==> src/rtl/spectrum_bar_encoder.sv <==
// spectrum_bar_encoder: quantizes per-bin magnitudes to 18-segment levels with peak-hold/decay, updating bars once per frame
module spectrum_bar_encoder #(
  parameter int MAG_W = 16,
  parameter int SHIFT = 11,
  parameter int DECAY_FRAMES = 4
) (
  input  logic             clk,
  input  logic             rst,
  input  logic             mag_valid,
  output logic             mag_ready,
  input  logic [3:0]       mag_bin,
  input  logic [MAG_W-1:0] mag_data,
  input  logic             vsync,
  output logic [17:0]      bar0,
  output logic [17:0]      bar1,
  output logic [17:0]      bar2,
  output logic [17:0]      bar3,
  output logic [17:0]      bar4,
  output logic [17:0]      bar5,
  output logic [17:0]      bar6,
  output logic [17:0]      bar7,
  output logic [17:0]      bar8,
  output logic [17:0]      bar9,
  output logic [17:0]      bar10,
  output logic [17:0]      bar11,
  output logic [17:0]      bar12,
  output logic [17:0]      bar13,
  output logic [17:0]      bar14,
  output logic [17:0]      bar15,
  output logic             frame_tick
);
  localparam int DW = $clog2(DECAY_FRAMES + 1);
  typedef enum logic [1:0] {COLLECT, UPDATE, COMMIT} state_t;
  state_t state, state_next;
  logic [3:0] idx;
  logic vs1, vs2, vs3, fall;
  logic [MAG_W-1:0] shifted;
  logic [4:0] level;
  logic [4:0] pending [16];
  logic [4:0] held [16];
  logic [17:0] bars [16];
  logic [DW-1:0] decay_cnt;
  logic decay_due, ready_next;

  function automatic logic [17:0] mask(input logic [4:0] l);
    return 18'((19'd1 << l) - 19'd1);
  endfunction

  always_comb begin
    shifted = mag_data >> SHIFT;
    level = shifted > MAG_W'(18) ? 5'd18 : shifted[4:0];
    fall = vs3 & ~vs2;
    decay_due = decay_cnt == DW'(DECAY_FRAMES - 1);
  end

  always_ff @(posedge clk)
    if (rst) state <= COLLECT;
    else state <= state_next;

  always_comb begin
    state_next = (state == COLLECT && fall) ? UPDATE :
                 (state == UPDATE && idx == 4'd15) ? COMMIT :
                 (state == COMMIT) ? COLLECT : state;
  end

  always_comb ready_next = state_next == COLLECT;

  // decay_cnt only moves in COMMIT, so decay_due is stable across all of UPDATE
  always_ff @(posedge clk) begin
    if (rst) begin
      vs1 <= 1'b1;
      vs2 <= 1'b1;
      vs3 <= 1'b1;
      idx <= '0;
      decay_cnt <= '0;
      mag_ready <= 1'b0;
      frame_tick <= 1'b0;
      for (int i = 0; i < 16; i++) begin
        pending[i] <= '0;
        held[i] <= '0;
        bars[i] <= '0;
      end
    end else begin
      vs1 <= vsync;
      vs2 <= vs1;
      vs3 <= vs2;
      mag_ready <= ready_next;
      frame_tick <= state == COMMIT;
      if (mag_valid && mag_ready && level > pending[mag_bin]) pending[mag_bin] <= level;
      if (state == UPDATE) begin
        idx <= idx + 4'd1;
        pending[idx] <= '0;
        held[idx] <= pending[idx] >= held[idx] ? pending[idx] :
                     (decay_due && held[idx] != 5'd0) ? held[idx] - 5'd1 : held[idx];
      end
      if (state == COMMIT) begin
        for (int i = 0; i < 16; i++) bars[i] <= mask(held[i]);
        decay_cnt <= decay_due ? '0 : decay_cnt + 1'b1;
      end
    end
  end

  assign bar0  = bars[0];
  assign bar1  = bars[1];
  assign bar2  = bars[2];
  assign bar3  = bars[3];
  assign bar4  = bars[4];
  assign bar5  = bars[5];
  assign bar6  = bars[6];
  assign bar7  = bars[7];
  assign bar8  = bars[8];
  assign bar9  = bars[9];
  assign bar10 = bars[10];
  assign bar11 = bars[11];
  assign bar12 = bars[12];
  assign bar13 = bars[13];
  assign bar14 = bars[14];
  assign bar15 = bars[15];
endmodule

==> config.mk <==
export PLATFORM = asap7
export DESIGN_NAME = spectrum_bar_encoder
export DESIGN_NICKNAME = d
export VERILOG_FILES = /design/src/rtl/spectrum_bar_encoder.sv
export SDC_FILE = /design/constraint.sdc
export NUM_CORES = 1
export LEC_CHECK = 0
export ABC_AREA = 1
export BUFFER_PORTS_ARGS = -buffer_cell BUFx2_ASAP7_75t_R
export CAP_MARGIN = 20
export CORE_MARGIN = 1.2
export CORE_UTILIZATION = 30
export CORNER = TC
export DETAILED_ROUTE_END_ITERATION = 7
export GPL_TIMING_DRIVEN = 0
export SYNTH_ARGS = -nofsm -noshare
export SYNTH_HDL_FRONTEND = slang
export SYNTH_SLANG_ARGS = --single-unit
==> constraint.sdc <==
# times in ps, capacitances in fF
create_clock -name clk -period 1410 [get_ports clk]
set_input_delay 423 -clock clk [delete_from_list [all_inputs] [get_ports clk]]
set_output_delay 423 -clock clk [all_outputs]
set_load 0.5 [all_outputs]
==> results.md <==
- Outcome: finished clean
- Most used DFF post-synth: DFFHQNx1_ASAP7_75t_R
- Highest Clock Rate: 1.316 GHz
- Data required, critical path: 1491 ps
- Count of pins on the block boundary: roughly 310
- ANT cells: 0
- Port Buf Inserts: around 300
- Cell internal pwr: 580.2 µW
- Complex-gate fraction of the synthesized area: 0.2580
- Destination of the worst hold path: vs2
- Iteration count of the initial detailed-routing pass: 4
- Category of the critical setup timing path: in2reg
- Number of synthesis warnings: 1
- Type of origin of the critical path: input pin
- Mapped Area: 347.3 µm²
- Sequential group share of total power: 0.508
- Fin Clk Skew: 12.78 ps
- Fraction of power consumed by the clock network: 0.400
- Total negative slack: 0 ps
- Switching Share: 0.2512
- Share of synthesized cell area in full adder, half adder and majority cells: 0
- Clk root buf: BUFx8_ASAP7_75t_R
- Final cycle utilization of the critical path: 0.5388
- Comb pwr share: 0.093
- Maximum level of the CTS H-tree: 1
- Post-detailed-route DRC marker count: 0
- Crit Reg-Reg Endpoint: held[0][1]
- Min cycle time layout: roughly 760 ps
- Total detailed-routing wirelength: approximately 11 mm
- Die boundary height: 36.42 µm
- Clock tree from TritonCTS: done
- XOR/XNOR Fraction of Synth Area: 0.0009237
- Proportion of layout cells with a drive suffix above 1: 0.2451
- Area growth syn-to-layout: 12.28%
- Power density normalized to cell area: 1989 nW/µm²
- Crit path capture type: flop
- Starting DRT DRC Count: slightly above 500
- Number of hold violations in the final report: 0
- Worst-case vdd ir drop: slightly above 900 µV
- Final HPWL DP: between 8 and 9 mm
- Total track usage: 0.09531
- Average wire length per cell after detail routing: 3.127 µm
- Pin count of the biggest net entering global routing: 25
- Setup slack on the worst flop-to-flop path: 894 ps
- Post-CTS setup repair buffer count: 0
- Number of cells produced by synthesis: between 2,000 and 3,000
- Number of global-route vias before repair: around 23,000
- Worst skew pair latency: 104 ps
- GP Congestion: 0.6304
- Net Switching: 194.8 µW
- Slew at the pin closest to its max-slew limit: about 150 ps
- Number of cell rows: 125
- CTS resizes: 0
- Number of instances on the worst hold path: 1
- Worst EP arrival: ~840 ps
- Register area share after synthesis: 0.3913
- Reg clk slew, reported paths: around 20 ps
- Number of cells traversed by the worst register-to-register path: 16
- Biggest fanout along the worst timing path: 10
- Hold Path Origin: vs1
- TritonCTS buffer count: 26
- Via count: 27,156
- Total of hold buffers inserted after clock tree synthesis: 0
- Final number of max-transition violations: 0
- Net count after synthesis: approximately 2,900
- Setup repair after global routing missed its margin: no
- Residual overflow from global routing: 0
- Clock sink count: ~470
- Simple logic cell fraction of the synthesized area: 0.2351
- Starting Density: 0.3029
- Overall die area: between 1000 and 1500 µm²
- Die span in x: 36.42 µm
- Final-report setup violation count: 0
- Post-detailed-route via-to-cell ratio: ~7.7
- Number of nets with antenna violations after detailed routing: 0
- Post-synthesis cell type count: 37
- Type of the worst min-delay path: reg2reg
- Leakage: 0.4001 µW
- Worst-case clock buffer depth: 3
- Largest family of logic cells by synthesized area: compound AO/OA/AOI/OAI gates
- CORE AREA: 1146 µm²
- Average cell area after synthesis: 0.1218 µm²
- Yosys reg bits: around 470
- Post-layout net count: 3,201
- First-pass GRT wire length: 15.22 mm
- FFs w/ async S/R, synth: 0
- Post-layout total power: a little under 800 µW
- Number of maximum-capacitance constraint violations: 0
- Worst max-slew margin expressed relative to the limit: 0.5288
## sequential cells by signal, summed over array words and instances (netlist names), named ones only
name / count
vs3: 1
frame_tick: 1
pending: 80
vs1: 1
vs2: 1
bars: 288
idx: 4
decay_cnt: 3
state: 2
held: 80
mag_ready: 1
## how the worst max path moves through the flow
stage,from,end,cells after the start
3_5_place_dp,mag_bin[0],pending[15][1],16
5_1_grt,mag_bin[0],pending[12][1],16
6_report,rst,pending[14][1],8
3_3_place_gp,rst,pending[14][2],8
4_1_cts,mag_bin[0],pending[14][2],16
2_1_floorplan,mag_bin[1],pending[10][0],15
## cells by family (layout without fill, tap and decap cells)
group                  Yosys count  after routing
AO/OA/AOI/OAI                  835            835
XOR/XNOR                         2              2
buffers and inverters          748           1092
flip-flops                     466            466
AND/OR/NAND/NOR                800            800
## metrics by stage
stage | std cells | instance area [µm²] | hold WS (ps) | setup slack, ps | utilization
finish | 3508 | 389.9 | 47.51 | 650.2 | 0.3401
global route | 3508 | 389.9 | 49.25 | 648.0 | 0.3401
CTS | 3508 | 389.9 | 48.20 | 665.8 | 0.3401
detailed placement | 3462 | 378.1 | 47.99 | 558.8 | 0.3298
global placement | 3462 | 378.1 | 48.33 | 555.0 | 0.3298
floorplan | 2851 | 347.3 | 45.68 | 625.6 | -
## per-layer routing
metal | up-vias | routed length, µm | track usage
M3 | 1656 | 5286 | 0.1972
M4 | 288 | 884 | 0.01858
M5 | 2 | 419 | 0.02236
M7 | - | 0 | 0
M2 | 15208 | 4375 | 0.2231
M1 | 10002 | - | -
M6 | 0 | 3 | 0
## cells in the final DEF (no fill, tap or decap), types with 17 or more instances in the layout
cell	count
AND2x2_ASAP7_75t_R	73
AND3x1_ASAP7_75t_R	93
AO21x1_ASAP7_75t_R	307
AO221x1_ASAP7_75t_R	49
AO32x1_ASAP7_75t_R	79
AOI21x1_ASAP7_75t_R	137
BUFx16f_ASAP7_75t_R	24
BUFx2_ASAP7_75t_R	436
DFFHQNx1_ASAP7_75t_R	466
INVx1_ASAP7_75t_R	579
NAND2x1_ASAP7_75t_R	136
NAND3x1_ASAP7_75t_R	92
NAND3x2_ASAP7_75t_R	17
NOR2x1_ASAP7_75t_R	134
OA21x2_ASAP7_75t_R	86
OAI21x1_ASAP7_75t_R	140
OR2x2_ASAP7_75t_R	82
OR3x1_ASAP7_75t_R	123
## synth_stat cells (6+ instances only)
library cell / instances / share of area
AND2x2_ASAP7_75t_R: 73 / 0.018
AND3x1_ASAP7_75t_R: 93 / 0.023
AND4x1_ASAP7_75t_R: 11 / 0.0032
AO21x1_ASAP7_75t_R: 307 / 0.077
AO221x1_ASAP7_75t_R: 49 / 0.021
AO22x1_ASAP7_75t_R: 8 / 0.0030
AO32x1_ASAP7_75t_R: 79 / 0.027
AOI21x1_ASAP7_75t_R: 137 / 0.046
AOI22x1_ASAP7_75t_R: 10 / 0.0042
BUFx12f_ASAP7_75t_R: 6 / 0.0045
BUFx2_ASAP7_75t_R: 135 / 0.028
BUFx3_ASAP7_75t_R: 9 / 0.0023
BUFx6f_ASAP7_75t_R: 12 / 0.0050
DFFHQNx1_ASAP7_75t_R: 466 / 0.39
INVx1_ASAP7_75t_R: 579 / 0.073
NAND2x1_ASAP7_75t_R: 136 / 0.034
NAND3x1_ASAP7_75t_R: 92 / 0.042
NAND3x2_ASAP7_75t_R: 17 / 0.014
NOR2x1_ASAP7_75t_R: 134 / 0.034
OA21x2_ASAP7_75t_R: 86 / 0.025
OAI21x1_ASAP7_75t_R: 140 / 0.047
OAI22x1_ASAP7_75t_R: 15 / 0.0063
OR2x2_ASAP7_75t_R: 82 / 0.021
OR3x1_ASAP7_75t_R: 123 / 0.031
OR4x1_ASAP7_75t_R: 15 / 0.0044
OR5x1_ASAP7_75t_R: 11 / 0.0037
## critical path, stage by stage
cell                 delay, ps
BUFx2_ASAP7_75t_R           37
INVx1_ASAP7_75t_R           79
BUFx2_ASAP7_75t_R           69
BUFx2_ASAP7_75t_R           56
BUFx2_ASAP7_75t_R           51
BUFx2_ASAP7_75t_R           56
NAND3x1_ASAP7_75t_R         19
AOI21x1_ASAP7_75t_R         14
## power groups by stage
stage	Combinational [µW]	Sequential, µW	Clock, µW
floorplan	55.5	408	0
global placement	71.1	408	0
detailed placement	71.2	408	0
CTS	71.2	394	311
global route	73.8	393	321
finish	71.7	394	310
## layout make-up
cell class / instances / area [µm²]
Sequential cell: 466 / 135.9
Inverter: 585 / 25.75
Tap cell: 313 / 9.127
Buffer: 163 / 14.07
Clock buffer: 42 / 11.21
Fill cell: 5536 / 756.5
Timing Repair Buffer: 298 / 21.72
Clock inverter: 4 / 0.5686
Multi-Input combinational cell: 1637 / 171.5
Power figures use the tool's default switching activity.
